File: src/rtl/axi4_lite_waitstate_slave.sv
// AXI4-Lite slave with four 32-bit registers and parameterised wait states on every channel.
// Read and write paths are independent; decerr_cnt counts DECERR response handshakes.
module axi4_lite_waitstate_slave #(
   parameter int C_S_AXI_ADDR_WIDTH = 4,
   parameter int C_S_AXI_DATA_WIDTH = 32,
   parameter int AW_WAIT            = 0,
   parameter int W_WAIT             = 0,
   parameter int B_WAIT             = 0,
   parameter int AR_WAIT            = 0,
   parameter int R_WAIT             = 0
) (
   input  logic                              S_AXI_ACLK,
   input  logic                              S_AXI_ARESETN,
   input  logic [C_S_AXI_ADDR_WIDTH-1:0]     S_AXI_AWADDR,
   input  logic [2:0]                        S_AXI_AWPROT,
   input  logic                              S_AXI_AWVALID,
   output logic                              S_AXI_AWREADY,
   input  logic [C_S_AXI_DATA_WIDTH-1:0]     S_AXI_WDATA,
   input  logic [C_S_AXI_DATA_WIDTH/8-1:0]   S_AXI_WSTRB,
   input  logic                              S_AXI_WVALID,
   output logic                              S_AXI_WREADY,
   output logic [1:0]                        S_AXI_BRESP,
   output logic                              S_AXI_BVALID,
   input  logic                              S_AXI_BREADY,
   input  logic [C_S_AXI_ADDR_WIDTH-1:0]     S_AXI_ARADDR,
   input  logic [2:0]                        S_AXI_ARPROT,
   input  logic                              S_AXI_ARVALID,
   output logic                              S_AXI_ARREADY,
   output logic [C_S_AXI_DATA_WIDTH-1:0]     S_AXI_RDATA,
   output logic [1:0]                        S_AXI_RRESP,
   output logic                              S_AXI_RVALID,
   input  logic                              S_AXI_RREADY,
   output logic [7:0]                        decerr_cnt
);

   localparam int STRB_W = C_S_AXI_DATA_WIDTH / 8;
   localparam logic [C_S_AXI_DATA_WIDTH-1:0] DEC_DATA = C_S_AXI_DATA_WIDTH'(32'hDEADDEAD);
   localparam logic [1:0] RESP_OKAY   = 2'b00;
   localparam logic [1:0] RESP_DECERR = 2'b11;

   typedef enum logic [1:0] {W_IDLE, W_COLLECT, W_DELAY, W_RESP} w_state_t;
   typedef enum logic [1:0] {R_IDLE, R_DELAY, R_RESP} r_state_t;

   function automatic logic addr_ok(input logic [C_S_AXI_ADDR_WIDTH-1:0] a);
      return a[1:0] == 2'b00;
   endfunction

   function automatic logic [7:0] wait_inc(input logic [7:0] c);
      return (c == 8'hFF) ? c : c + 8'd1;
   endfunction

   function automatic logic [7:0] sat_add(input logic [7:0] c, input logic [1:0] n);
      logic [8:0] s;
      s = {1'b0, c} + {7'b0, n};
      return s[8] ? 8'hFF : s[7:0];
   endfunction

   w_state_t                          w_state_q, w_state_d;
   r_state_t                          r_state_q, r_state_d;
   logic [7:0]                        aw_cnt_q, aw_cnt_d, w_cnt_q, w_cnt_d, ar_cnt_q, ar_cnt_d;
   logic [7:0]                        b_cnt_q, b_cnt_d, r_cnt_q, r_cnt_d;
   logic                              awready_q, awready_d, wready_q, wready_d, arready_q, arready_d;
   logic                              aw_cap_q, aw_cap_d, w_cap_q, w_cap_d;
   logic [C_S_AXI_ADDR_WIDTH-1:0]     aw_addr_q, aw_addr_d;
   logic [C_S_AXI_DATA_WIDTH-1:0]     wdata_q, wdata_d;
   logic [STRB_W-1:0]                 wstrb_q, wstrb_d;
   logic                              bvalid_q, bvalid_d, rvalid_q, rvalid_d;
   logic [1:0]                        bresp_q, bresp_d, rresp_q, rresp_d;
   logic [C_S_AXI_DATA_WIDTH-1:0]     rdata_q, rdata_d;
   logic [C_S_AXI_DATA_WIDTH-1:0]     regs_q [4];
   logic [C_S_AXI_DATA_WIDTH-1:0]     regs_d [4];
   logic [7:0]                        decerr_q, decerr_d;
   logic                              aw_hs, w_hs, ar_hs, b_dec, r_dec;
   logic                              unused_prot;

   assign aw_hs = awready_q && S_AXI_AWVALID;
   assign w_hs  = wready_q && S_AXI_WVALID;
   assign ar_hs = arready_q && S_AXI_ARVALID;
   assign b_dec = bvalid_q && S_AXI_BREADY && (bresp_q == RESP_DECERR);
   assign r_dec = rvalid_q && S_AXI_RREADY && (rresp_q == RESP_DECERR);
   assign unused_prot = ^{S_AXI_AWPROT, S_AXI_ARPROT};

   always_comb begin
      w_state_d = w_state_q;
      aw_cnt_d  = aw_cnt_q;
      w_cnt_d   = w_cnt_q;
      b_cnt_d   = b_cnt_q;
      awready_d = awready_q;
      wready_d  = wready_q;
      aw_cap_d  = aw_cap_q;
      w_cap_d   = w_cap_q;
      aw_addr_d = aw_addr_q;
      wdata_d   = wdata_q;
      wstrb_d   = wstrb_q;
      bvalid_d  = bvalid_q;
      bresp_d   = bresp_q;
      regs_d    = regs_q;
      case (w_state_q)
         W_IDLE, W_COLLECT: begin
            if (aw_cap_q && w_cap_q) begin
               // Commit edge: both beats were captured on an earlier edge.
               if (addr_ok(aw_addr_q)) begin
                  for (int b = 0; b < STRB_W; b++)
                     if (wstrb_q[b]) regs_d[aw_addr_q[3:2]][8*b +: 8] = wdata_q[8*b +: 8];
                  bresp_d = RESP_OKAY;
               end else begin
                  bresp_d = RESP_DECERR;
               end
               b_cnt_d = '0;
               if (B_WAIT == 0) begin
                  w_state_d = W_RESP;
                  bvalid_d  = 1'b1;
               end else begin
                  w_state_d = W_DELAY;
               end
            end else begin
               if (!aw_cap_q) begin
                  if (aw_hs) begin
                     aw_cap_d  = 1'b1;
                     aw_addr_d = S_AXI_AWADDR;
                     awready_d = 1'b0;
                     aw_cnt_d  = '0;
                  end else if (!awready_q && S_AXI_AWVALID) begin
                     awready_d = (aw_cnt_q == 8'(AW_WAIT));
                     aw_cnt_d  = wait_inc(aw_cnt_q);
                  end
               end
               if (!w_cap_q) begin
                  if (w_hs) begin
                     w_cap_d  = 1'b1;
                     wdata_d  = S_AXI_WDATA;
                     wstrb_d  = S_AXI_WSTRB;
                     wready_d = 1'b0;
                     w_cnt_d  = '0;
                  end else if (!wready_q && S_AXI_WVALID) begin
                     wready_d = (w_cnt_q == 8'(W_WAIT));
                     w_cnt_d  = wait_inc(w_cnt_q);
                  end
               end
               w_state_d = (aw_cap_d || w_cap_d) ? W_COLLECT : W_IDLE;
            end
         end
         W_DELAY: begin
            if (b_cnt_q == 8'(B_WAIT - 1)) begin
               w_state_d = W_RESP;
               bvalid_d  = 1'b1;
            end else begin
               b_cnt_d = b_cnt_q + 8'd1;
            end
         end
         W_RESP: begin
            if (S_AXI_BREADY) begin
               bvalid_d  = 1'b0;
               aw_cap_d  = 1'b0;
               w_cap_d   = 1'b0;
               w_state_d = W_IDLE;
            end
         end
         default: w_state_d = W_IDLE;
      endcase
   end

   always_comb begin
      r_state_d = r_state_q;
      ar_cnt_d  = ar_cnt_q;
      r_cnt_d   = r_cnt_q;
      arready_d = arready_q;
      rvalid_d  = rvalid_q;
      rresp_d   = rresp_q;
      rdata_d   = rdata_q;
      case (r_state_q)
         R_IDLE: begin
            if (ar_hs) begin
               // regs_q is the pre-commit value when a write commits on this same edge.
               arready_d = 1'b0;
               ar_cnt_d  = '0;
               r_cnt_d   = '0;
               rdata_d   = addr_ok(S_AXI_ARADDR) ? regs_q[S_AXI_ARADDR[3:2]] : DEC_DATA;
               rresp_d   = addr_ok(S_AXI_ARADDR) ? RESP_OKAY : RESP_DECERR;
               if (R_WAIT == 0) begin
                  r_state_d = R_RESP;
                  rvalid_d  = 1'b1;
               end else begin
                  r_state_d = R_DELAY;
               end
            end else if (!arready_q && S_AXI_ARVALID) begin
               arready_d = (ar_cnt_q == 8'(AR_WAIT));
               ar_cnt_d  = wait_inc(ar_cnt_q);
            end
         end
         R_DELAY: begin
            if (r_cnt_q == 8'(R_WAIT - 1)) begin
               r_state_d = R_RESP;
               rvalid_d  = 1'b1;
            end else begin
               r_cnt_d = r_cnt_q + 8'd1;
            end
         end
         R_RESP: begin
            if (S_AXI_RREADY) begin
               rvalid_d  = 1'b0;
               r_state_d = R_IDLE;
            end
         end
         default: r_state_d = R_IDLE;
      endcase
      decerr_d = sat_add(decerr_q, {1'b0, b_dec} + {1'b0, r_dec});
   end

   always_ff @(posedge S_AXI_ACLK) begin
      if (!S_AXI_ARESETN) begin
         w_state_q <= W_IDLE;
         r_state_q <= R_IDLE;
         aw_cnt_q  <= '0;
         w_cnt_q   <= '0;
         ar_cnt_q  <= '0;
         b_cnt_q   <= '0;
         r_cnt_q   <= '0;
         awready_q <= 1'b0;
         wready_q  <= 1'b0;
         arready_q <= 1'b0;
         aw_cap_q  <= 1'b0;
         w_cap_q   <= 1'b0;
         aw_addr_q <= '0;
         wdata_q   <= '0;
         wstrb_q   <= '0;
         bvalid_q  <= 1'b0;
         bresp_q   <= '0;
         rvalid_q  <= 1'b0;
         rresp_q   <= '0;
         rdata_q   <= '0;
         decerr_q  <= '0;
         for (int i = 0; i < 4; i++) regs_q[i] <= '0;
      end else begin
         w_state_q <= w_state_d;
         r_state_q <= r_state_d;
         aw_cnt_q  <= aw_cnt_d;
         w_cnt_q   <= w_cnt_d;
         ar_cnt_q  <= ar_cnt_d;
         b_cnt_q   <= b_cnt_d;
         r_cnt_q   <= r_cnt_d;
         awready_q <= awready_d;
         wready_q  <= wready_d;
         arready_q <= arready_d;
         aw_cap_q  <= aw_cap_d;
         w_cap_q   <= w_cap_d;
         aw_addr_q <= aw_addr_d;
         wdata_q   <= wdata_d;
         wstrb_q   <= wstrb_d;
         bvalid_q  <= bvalid_d;
         bresp_q   <= bresp_d;
         rvalid_q  <= rvalid_d;
         rresp_q   <= rresp_d;
         rdata_q   <= rdata_d;
         decerr_q  <= decerr_d;
         for (int i = 0; i < 4; i++) regs_q[i] <= regs_d[i];
      end
   end

   assign S_AXI_AWREADY = awready_q;
   assign S_AXI_WREADY  = wready_q;
   assign S_AXI_BVALID  = bvalid_q;
   assign S_AXI_BRESP   = bresp_q;
   assign S_AXI_ARREADY = arready_q;
   assign S_AXI_RVALID  = rvalid_q;
   assign S_AXI_RRESP   = rresp_q;
   assign S_AXI_RDATA   = rdata_q;
   assign decerr_cnt    = decerr_q;

endmodule

File: config.mk
export PLATFORM = ihp-sg13g2
export DESIGN_NAME = axi4_lite_waitstate_slave
export DESIGN_NICKNAME = d
export VERILOG_FILES = /design/src/rtl/axi4_lite_waitstate_slave.sv
export SDC_FILE = /design/constraint.sdc
export NUM_CORES = 1
export LEC_CHECK = 0
export BUFFER_PORTS_ARGS = -buffer_cell sg13g2_buf_2
export CAP_MARGIN = 10
export CORE_UTILIZATION = 55
export DETAILED_ROUTE_END_ITERATION = 16
export HOLD_SLACK_MARGIN = 0.12
export PLACE_DENSITY = 0.84
export SLEW_MARGIN = 5
export SYNTH_ARGS = -nofsm -noshare
export SYNTH_HDL_FRONTEND = slang
export SYNTH_SLANG_ARGS = --single-unit
export TNS_END_PERCENT = 100
File: constraint.sdc
create_clock -name S_AXI_ACLK -period 1.9 [get_ports S_AXI_ACLK]
set_clock_uncertainty 0.2 [all_clocks]
set_input_delay 0.285 -clock S_AXI_ACLK [delete_from_list [all_inputs] [get_ports S_AXI_ACLK]]
set_output_delay 0.285 -clock S_AXI_ACLK [all_outputs]
set_load 0.005 [all_outputs]
==> impl_metrics.py, run 1 <==
metrics = {
    "status": {
        "status": "finished clean",
    },
    "logic_synthesis": {
        "yosysUniqueCellTypes": 34,
        "ys_warn_count": 1,
        "syn_inst": 1235,
        "synthFlopType": "dfrbpq_1",
        "ys_ff_latch": 251,
        "syn_area_per_cell_um2": 18.1,
        "yosysSeqAreaShare_pct": 55.1,
        "netlist_area_um2": 22300,
    },
    "timing": {
        "max_freq_ghz": 0.546,
        "drv_slew": 0,
        "slew_headroom_pct": 84.1,
        "tns_ns": 0,
        "setup_viol": 0,
        "min_period_over_period_pct": 96.3,
        "drv_fanout": 0,
        "hold_viol_final": 0,
        "rsz0062_at_grt": "no",
        "finalWorstSetupSlack_ns": 0.0696,
        "worstMarginPinSlew_ns": 0.399,
        "period_needed_ns": 1.83,
    },
    "layout": {
        "multi_input_area_um2": 8900,
        "fin_cells": 1759,
        "fin_nets": 1817,
        "drive_above_1_share_pct": 11.6,
        "mostFrequentLayoutCells": "dfrbpq_1 (251), tiehi (251), a21oi_1 (198)",
        "final-seq-area_um2": 12300,
        "syn_to_final_growth_pct": 28.3,
        "antennaDiodeCount": 0,
        "final_area_um2": 28700,
        "fill_cells": 1608,
    },
    "global_route": {
        "grt_pass1_vias": 10609,
        "antenna_found_initial": 0,
        "grt_max_degree": 9,
        "gr-total-overflow": 0,
        "grt_pass1_wl_mm": 74.2,
        "grt_usage_pct": 11.1,
    },
    "setup_path": {
        "slowest_stage": "dlygate4sd3_1",
        "timing.critical_path.cells": "dlygate4sd3_1 > buf_2 > nand2_1 > buf_1 > nor2_1 > nand2_1 > a21oi_1 > dlygate4sd3_1",
        "worst-endpoint-arrival_ns": 1.80,
        "critPathTopFamily": "buffers and inverters",
        "crit_type": "in -> reg",
        "reg2reg_slack_ns": 0.19,
        "worstReg2RegEnd": "regs_q[60]$_SDFFE_PN0P_",
        "start_kind": "input pin",
        "cpPeakStageDelay_ns": 0.39,
        "worst_r2r_startpoint": "w_state_q[1]$_SDFFE_PN0P_",
        "cp.required_ns": 1.87,
        "path_buf_inv": 4,
        "rr_worst_depth": 8,
        "end_kind": "flip-flop",
        "critPathLaunch": "S_AXI_AWVALID",
        "path_max_fanout": 6,
    },
    "placement": {
        "dp.cells": 1603,
        "post_dp_cell_area_um2": 25100,
        "gp_congestion": 0.478,
        "port_buffers": 99,
        "pre_cts_ws_ns": 0.147,
        "dpl.hpwl_mm": 32.2,
    },
    "cts": {
        "htree_levels": 3,
        "cts_sinks": 251,
        "cts_inserted_buffers": 41,
        "clock_latency_ns": 0.29,
        "cts_tree": "done",
        "cts-root-buf": "buf_8",
        "ctsLongestPathBuffers": 3,
        "clkTransAtPathRegs_ns": 0.03,
    },
    "hold_path": {
        "hold_path.class": "reg -> reg",
        "worstHoldStart": "regs_q[116]$_SDFFE_PN0P_",
        "min_to": "regs_q[116]$_SDFFE_PN0P_",
        "whs_path_depth": 2,
    },
    "detailed_routing": {
        "via_count": 10722,
        "wl_per_cell_um": 27.1,
        "drc_errors": 0,
        "wl_metal4_mm": 3.10,
        "ant_nets": 0,
        "firstDrtPassIters": 5,
        "drt-vias-per-instance": 6.10,
        "first_iter_violations": 752,
        "metal2_length_mm": 25.7,
        "route.metal3.wl_mm": 18.8,
        "drt_wl_total_mm": 47.6,
    },
    "floorplanning": {
        "num_rows": 52,
        "die_y_um": 236,
        "die_x_um": 236,
        "pin_count": 106,
        "die_area_um2": 55900,
        "nWellTaps": 0,
        "initial_core_util_pct": 56.5,
        "coreArea_um2": 39500,
    },
    "job": {
        "maxCapViolCount": 0,
    },
    "power_and_ir_drop": {
        "p_leak_nw": 897,
        "switchingPower_mw": 2.02,
        "p_per_area_nw_per_um2": 439,
        "ir_drop_mv": 6.85,
        "pwr-share-comb_pct": 5.7,
        "intPower_mw": 10.5,
        "p_seq_share_pct": 59.1,
        "power_mw": 12.6,
        "clkPwrFrac_pct": 35.2,
        "switching_share_pct": 16.1,
    },
}
layout make-up:
type                       count  share of cell area [%]
sequential                   251                    42.9
multi-input combinational    839                    31.1
timing repair buffer         336                    12.9
tie                          251                    6.36
clock buffer                  42                    5.97
inverter                      40                   0.760
state kept, by name, summed over array words and instances, names as in the netlist, 2 cells and up:
signal / count
ar_cnt_q: 8
S_AXI_RDATA: 32
regs_q: 128
decerr_cnt: 8
wstrb_q: 4
w_state_q: 2
aw_cnt_q: 8
wdata_q: 32
b_cnt_q: 8
w_cnt_q: 8
aw_addr_q: 4
power groups by stage:
stage               Clock, mW  Combinational, mW  Sequential, mW
floorplan                   0              0.471            7.44
global placement            0              0.622            7.48
detailed placement          0              0.635            7.48
CTS                      4.42              0.698            7.42
global route             4.62              0.786            7.43
finish                   4.42              0.722            7.42
through the flow:
| stage | util, % | hold slack, ns |
|---|---|---|
| finish | 72.5 | 0.118 |
| global route | 72.5 | 0.131 |
| CTS | 72.4 | 0.120 |
| detailed placement | 63.4 | 0.0824 |
| global placement | 63.4 | 0.0758 |
| floorplan | - | 0.0617 |
layer usage:
layer	share of wire, %	GRT usage (%)
Metal2	54	29.8
Metal3	39	15.7
Metal4	6.5	0.612
Metal5	0.034	0
kinds of logic (layout without fill, tap and decap cells):
family,after synthesis,count (layout),synth area share [%]
simple gates,396,396,15.8
compound gates,364,364,15.0
flops,251,251,55.1
buf+inv,144,418,5.01
mux,69,69,8.47
xor+xnor,10,10,0.650
other cells,1,251,0.0325
what timing repair did:
item / 4_1_cts / 5_1_grt
endpoints found under the setup margin: 0 / 4
hold buffers: 112 / 0
endpoints found under the hold margin: 115 / 0
resized for setup: 0 / 0
setup buffers: 0 / 2
worst reg2reg max path: cells and delay by family (launching register included):
family	cells	stage delay [ns]
AO/OA/AOI/OAI	2	0.29
AND/OR/NAND/NOR	2	0.29
buffers and inverters	4	0.62
flip-flops	1	0.20
how the worst max path moves through the flow:
stage,slack [ns],to,cells past startpoint
CTS,0.13,aw_addr_q[1]$_SDFFE_PN0P_,8
finish,0.07,aw_addr_q[1]$_SDFFE_PN0P_,8
global route,0.007,aw_addr_q[1]$_SDFFE_PN0P_,8
global placement,0.18,regs_q[111]$_SDFFE_PN0P_,6
detailed placement,0.15,regs_q[108]$_SDFFE_PN0P_,6
floorplan,0.50,regs_q[118]$_SDFFE_PN0P_,9
cells in the mapped netlist (7+ instances only):
library cell	instances	share of area, %
nand2b_1	47	1.9
mux4_1	32	5.5
nor3_1	18	0.73
dfrbpq_1	251	55
nand4_1	10	0.49
nor2_1	40	1.3
o21ai_1	149	6.1
nor4_1	7	0.34
xnor2_1	7	0.46
nor2b_1	9	0.37
nand2_1	129	4.2
nand2_2	29	1.4
inv_1	40	0.98
buf_1	79	2.6
and2_1	57	2.3
nor2_2	12	0.59
a22oi_1	14	0.68
a21oi_1	198	8.0
mux2_1	37	3.0
nand3_1	8	0.33
buf_2	15	0.61
Power figures use the tool's default switching activity.
==> run 2: changes to the inputs <==
--- a/config.mk
+++ b/config.mk
@@ -11,6 +11,7 @@
 export DETAILED_ROUTE_END_ITERATION = 16
 export HOLD_SLACK_MARGIN = 0.12
 export PLACE_DENSITY = 0.84
+export SETUP_SLACK_MARGIN = 0.1
 export SLEW_MARGIN = 5
 export SYNTH_ARGS = -nofsm -noshare
 export SYNTH_HDL_FRONTEND = slang
==> run 2 against run 1 <==
Compared with the run above: routed wire length barely moved; combinational power barely moved; cell count barely moved.
==> impl_metrics.py, run 2 (synthesis results as in run 1) <==
metrics = {
    "status": {
        "status": "finished clean",
    },
    "floorplanning": {
        "num_rows": 52,
        "die_y_um": 236,
        "nWellTaps": 0,
        "coreArea_um2": 39500,
        "pin_count": 106,
        "die_area_um2": 55900,
        "initial_core_util_pct": 56.5,
        "die_x_um": 236,
    },
    "detailed_routing": {
        "drc_errors": 0,
        "top_layer": "Metal5",
        "drt_wl_total_mm": 47.6,
        "route.metal3.wl_mm": 18.7,
        "first_iter_violations": 829,
        "ant_nets": 0,
        "firstDrtPassIters": 5,
        "via_count": 10699,
        "drt-vias-per-instance": 6.08,
        "wl_metal4_mm": 2.95,
        "wl_per_cell_um": 27.0,
        "metal2_length_mm": 25.9,
    },
    "power_and_ir_drop": {
        "p_per_area_nw_per_um2": 438,
        "switchingPower_mw": 2.01,
        "pwr-share-comb_pct": 5.8,
        "power_mw": 12.6,
        "ir_drop_mv": 6.84,
        "p_leak_nw": 895,
        "clkPwrFrac_pct": 35.1,
        "p_seq_share_pct": 59.1,
        "switching_share_pct": 16.0,
        "intPower_mw": 10.5,
    },
    "cts": {
        "cts_tree": "done",
        "ctsLongestPathBuffers": 3,
        "cts_sinks": 251,
        "clock_latency_ns": 0.29,
        "cts_inserted_buffers": 41,
        "htree_levels": 3,
        "cts-root-buf": "buf_8",
        "clkTransAtPathRegs_ns": 0.03,
    },
    "hold_path": {
        "hold_path.class": "reg -> reg",
        "worstHoldStart": "regs_q[116]$_SDFFE_PN0P_",
        "min_to": "regs_q[116]$_SDFFE_PN0P_",
        "whs_path_depth": 2,
    },
    "placement": {
        "dpl.hpwl_mm": 32.2,
        "port_buffers": 99,
        "gp_congestion": 0.478,
    },
    "setup_path": {
        "rr_worst_depth": 8,
        "cpPeakStageDelay_ns": 0.39,
        "cpMostUsedCell": "buf_2",
        "crit_type": "in -> reg",
        "start_kind": "input pin",
        "critPathLaunch": "S_AXI_ARESETN",
        "worst-endpoint-arrival_ns": 1.71,
        "reg2reg_slack_ns": 0.22,
        "end_kind": "flip-flop",
        "timing.critical_path.cells": "dlygate4sd3_1 > buf_2 > inv_1 > buf_8 > buf_2 > buf_2 > a21oi_1 > dlygate4sd3_1",
        "slowest_stage": "dlygate4sd3_1",
        "cp.required_ns": 1.87,
        "path_max_fanout": 8,
        "worstReg2RegEnd": "regs_q[125]$_SDFFE_PN0P_",
        "worst_r2r_startpoint": "w_state_q[1]$_SDFFE_PN0P_",
    },
    "global_route": {
        "grt_pass1_vias": 10609,
        "antenna_found_initial": 0,
        "gr-total-overflow": 0,
        "grt_usage_pct": 11.1,
        "grt_max_degree": 9,
        "grt_pass1_wl_mm": 74.2,
    },
    "layout": {
        "largest_reg_flops": 128,
        "fin_nets": 1818,
        "multi_input_area_um2": 8910,
        "antennaDiodeCount": 0,
        "drive_above_1_share_pct": 11.9,
        "syn_to_final_growth_pct": 28.4,
        "fill_cells": 1608,
        "mostFrequentLayoutCells": "dfrbpq_1 (251), tiehi (251), a21oi_1 (198)",
        "final-seq-area_um2": 12300,
        "regMostFlops": "regs_q",
    },
    "timing": {
        "drv_slew": 0,
        "hold_viol_final": 0,
        "max_freq_ghz": 0.574,
        "worstMarginPinSlew_ns": 0.405,
        "drv_fanout": 0,
        "rsz0062_at_grt": "no",
        "tns_ns": 0,
        "setup_viol": 0,
        "whs_ns": 0.118,
        "slew_headroom_pct": 83.9,
        "period_needed_ns": 1.74,
        "min_period_over_period_pct": 91.7,
    },
    "job": {
        "maxCapViolCount": 0,
    },
}
## run 2: metal layers
| layer | GRT usage (%) | up-vias |
|---|---|---|
| Metal2 | 29.8 | 4905 |
| Metal5 | 0 | - |
| Metal3 | 15.7 | 488 |
| Metal1 | - | 5304 |
| Metal4 | 0.612 | 2 |
## run 2: through the flow
stage                     cell area [µm²]  setup WS, ns  util, %  std cells
after floorplan                     24100         0.498        -       1485
after global placement              25100         0.185     63.4       1603
after detailed placement            25100         0.147     63.4       1603
after CTS                           28600         0.133     72.4       1757
after global routing                28700         0.121     72.5       1760
final                               28700         0.157     72.5       1760
## run 2: worst max path at each step
stage	to	slack (ns)	depth (start not counted)
after floorplan	regs_q[118]$_SDFFE_PN0P_	0.50	9
after global placement	regs_q[111]$_SDFFE_PN0P_	0.18	6
after detailed placement	regs_q[108]$_SDFFE_PN0P_	0.15	6
after CTS	aw_addr_q[1]$_SDFFE_PN0P_	0.13	8
after global routing	decerr_cnt[1]$_SDFF_PN0_	0.12	8
final	aw_addr_q[1]$_SDFFE_PN0P_	0.16	8
## run 2: power groups by stage
stage | clock (mW) | combinational [mW] | sequential (mW)
floorplan | 0 | 0.471 | 7.44
global placement | 0 | 0.622 | 7.48
detailed placement | 0 | 0.635 | 7.48
CTS | 4.42 | 0.698 | 7.42
global route | 4.62 | 0.788 | 7.43
finish | 4.41 | 0.724 | 7.42
## run 2: timing repair
item	4_1_cts	5_1_grt
resized for setup	0	4
endpoints found under the hold margin	115	0
hold buffers	112	0
setup buffers	0	3
endpoints found under the setup margin	0	42
## run 2: cell type report
class                      instances  area share [%]
clock buffer                      42            5.96
inverter                          40           0.759
multi-input combinational        839            31.1
sequential                       251            42.9
tie                              251            6.35
timing repair buffer             337            13.0
## run 2: critical path, delay by kind of cell
| family | cells | cell delay, ns |
|---|---|---|
| compound gates | 1 | 0.06 |
| buf+inv | 7 | 1.35 |
==> run 3: changes to the inputs <==
--- a/config.mk
+++ b/config.mk
@@ -11,6 +11,7 @@
 export DETAILED_ROUTE_END_ITERATION = 16
 export HOLD_SLACK_MARGIN = 0.12
 export PLACE_DENSITY = 0.84
+export REMOVE_ABC_BUFFERS = 1
 export SETUP_SLACK_MARGIN = 0.1
 export SLEW_MARGIN = 5
 export SYNTH_ARGS = -nofsm -noshare
==> run 3 against run 2 <==
Compared with the run above: first-iteration DRC count fell by 3.3%; total power hardly changed; critical path depth is 1 lower; cell area up 0.47%; worst setup slack gained 0.062 ns; sequential share of layout area is 0.20 points lower; sequential power about the same; clock power hardly changed; cell count is 0.63% higher; register-to-register slack hardly changed; sequential cell count stayed put.
==> impl_metrics.py, run 3 (synthesis results as in run 1) <==
metrics = {
    "status": {
        "status": "finished clean",
    },
    "floorplanning": {
        "pin_count": 106,
        "coreArea_um2": 39500,
        "die_x_um": 236,
        "die_y_um": 236,
        "num_rows": 52,
        "nWellTaps": 0,
        "initial_core_util_pct": 56.5,
        "die_area_um2": 55900,
    },
    "detailed_routing": {
        "via_count": 10741,
        "ant_nets": 0,
        "drc_errors": 0,
        "firstDrtPassIters": 4,
        "first_iter_violations": 802,
        "wl_per_cell_um": 27.1,
        "drt-vias-per-instance": 6.06,
        "drt_wl_total_mm": 48.1,
    },
    "cts": {
        "cts_tree": "done",
        "cts_inserted_buffers": 41,
        "cts_sinks": 251,
        "ctsLongestPathBuffers": 3,
        "htree_levels": 3,
        "cts-root-buf": "buf_8",
        "clkTransAtPathRegs_ns": 0.02,
        "clock_latency_ns": 0.30,
    },
    "global_route": {
        "grt_usage_pct": 11.4,
        "grt_pass1_vias": 10764,
        "grt_pass1_wl_mm": 75.4,
        "grt_max_degree": 9,
        "antenna_found_initial": 0,
        "gr-total-overflow": 0,
    },
    "layout": {
        "drive_above_1_share_pct": 11.9,
        "fin_nets": 1829,
        "syn_to_final_growth_pct": 29.1,
        "largest_reg_flops": 128,
        "post-route-util_pct": 72.9,
        "mostFrequentLayoutCells": "dfrbpq_1 (251), tiehi (251), a21oi_1 (198)",
        "regMostFlops": "regs_q",
        "antennaDiodeCount": 0,
        "final_area_um2": 28800,
        "fin_cells": 1771,
    },
    "power_and_ir_drop": {
        "p_leak_nw": 888,
        "p_per_area_nw_per_um2": 436,
        "ir_drop_mv": 11.1,
        "power_mw": 12.6,
    },
    "setup_path": {
        "worst_r2r_startpoint": "w_state_q[1]$_SDFFE_PN0P_",
        "worstReg2RegEnd": "aw_addr_q[0]$_SDFFE_PN0P_",
        "cp.required_ns": 1.88,
        "end_kind": "flip-flop",
        "worst-endpoint-arrival_ns": 1.66,
        "critical_path.endpoint": "aw_addr_q[0]$_SDFFE_PN0P_",
        "path_max_fanout": 8,
        "reg2reg_slack_ns": 0.22,
        "start_kind": "flip-flop",
        "critPathLaunch": "w_state_q[1]$_SDFFE_PN0P_",
        "rr_worst_depth": 7,
        "crit_type": "reg -> reg",
    },
    "job": {
        "maxCapViolCount": 0,
    },
    "timing": {
        "drv_fanout": 0,
        "worstMarginPinSlew_ns": 0.310,
        "tns_ns": 0,
        "rsz0062_at_grt": "no",
        "max_freq_ghz": 0.595,
        "drv_slew": 0,
        "finalWorstSetupSlack_ns": 0.219,
        "slew_headroom_pct": 87.6,
        "whs_ns": 0.110,
        "period_needed_ns": 1.68,
        "setup_viol": 0,
        "min_period_over_period_pct": 88.5,
        "hold_viol_final": 0,
    },
    "placement": {
        "port_buffers": 99,
        "pre_cts_ws_ns": 0.189,
        "post_dp_cell_area_um2": 25100,
        "dp.cells": 1603,
        "dpl.hpwl_mm": 31.5,
        "gp_congestion": 0.478,
    },
    "hold_path": {
        "hold_path.class": "reg -> reg",
    },
}
[run 3: power breakdown]
part | internal (mW) | switching, mW
clock | 2.87 | 1.53
combinational | 0.354 | 0.379
sequential | 7.33 | 0.0955
[run 3: area by class of cell]
| type | instances | area (µm²) |
|---|---|---|
| clock buffer | 42 | 1710 |
| fill | 1600 | 10700 |
| inverter | 40 | 218 |
| multi-input combinational | 839 | 8910 |
| sequential | 251 | 12300 |
| tie | 251 | 1820 |
| timing repair buffer | 348 | 3860 |
[run 3: worst min path at each step]
stage,startpoint,endpoint,slack (ns),cells past startpoint
global placement,b_cnt_q[7]$_SDFFE_PN0P_,b_cnt_q[7]$_SDFFE_PN0P_,0.07,2
detailed placement,b_cnt_q[7]$_SDFFE_PN0P_,b_cnt_q[7]$_SDFFE_PN0P_,0.08,2
CTS,S_AXI_RDATA[29]$_SDFFE_PN0P_,S_AXI_RDATA[29]$_SDFFE_PN0P_,0.12,2
floorplan,b_cnt_q[7]$_SDFFE_PN0P_,b_cnt_q[7]$_SDFFE_PN0P_,0.06,2
finish,regs_q[77]$_SDFFE_PN0P_,regs_q[77]$_SDFFE_PN0P_,0.11,2
global route,regs_q[77]$_SDFFE_PN0P_,regs_q[77]$_SDFFE_PN0P_,0.13,2
[run 3: worst max-delay path: stages, from the launching register on]
cell,delay [ns]
dfrbpq_1,0.18
buf_1,0.15
nor2_1,0.13
nand2_1,0.22
nor2_2,0.15
nand2_1,0.09
a21oi_1,0.07
dlygate4sd3_1,0.38
[run 3: routing by layer]
metal   up-vias  global-route usage (%)  routed length (µm)
Metal2     4966                    30.7               26700
Metal1     5353                       -                   -
Metal4        4                   0.465                2650
Metal3      418                    15.8               18700
Metal5        -                       0                  22
[run 3: repair_timing]
action,CTS,global route
hold buffers,120,0
hold endpoints to repair,117,0
setup endpoints to repair,0,65
setup buffers,0,6
resized for setup,0,1
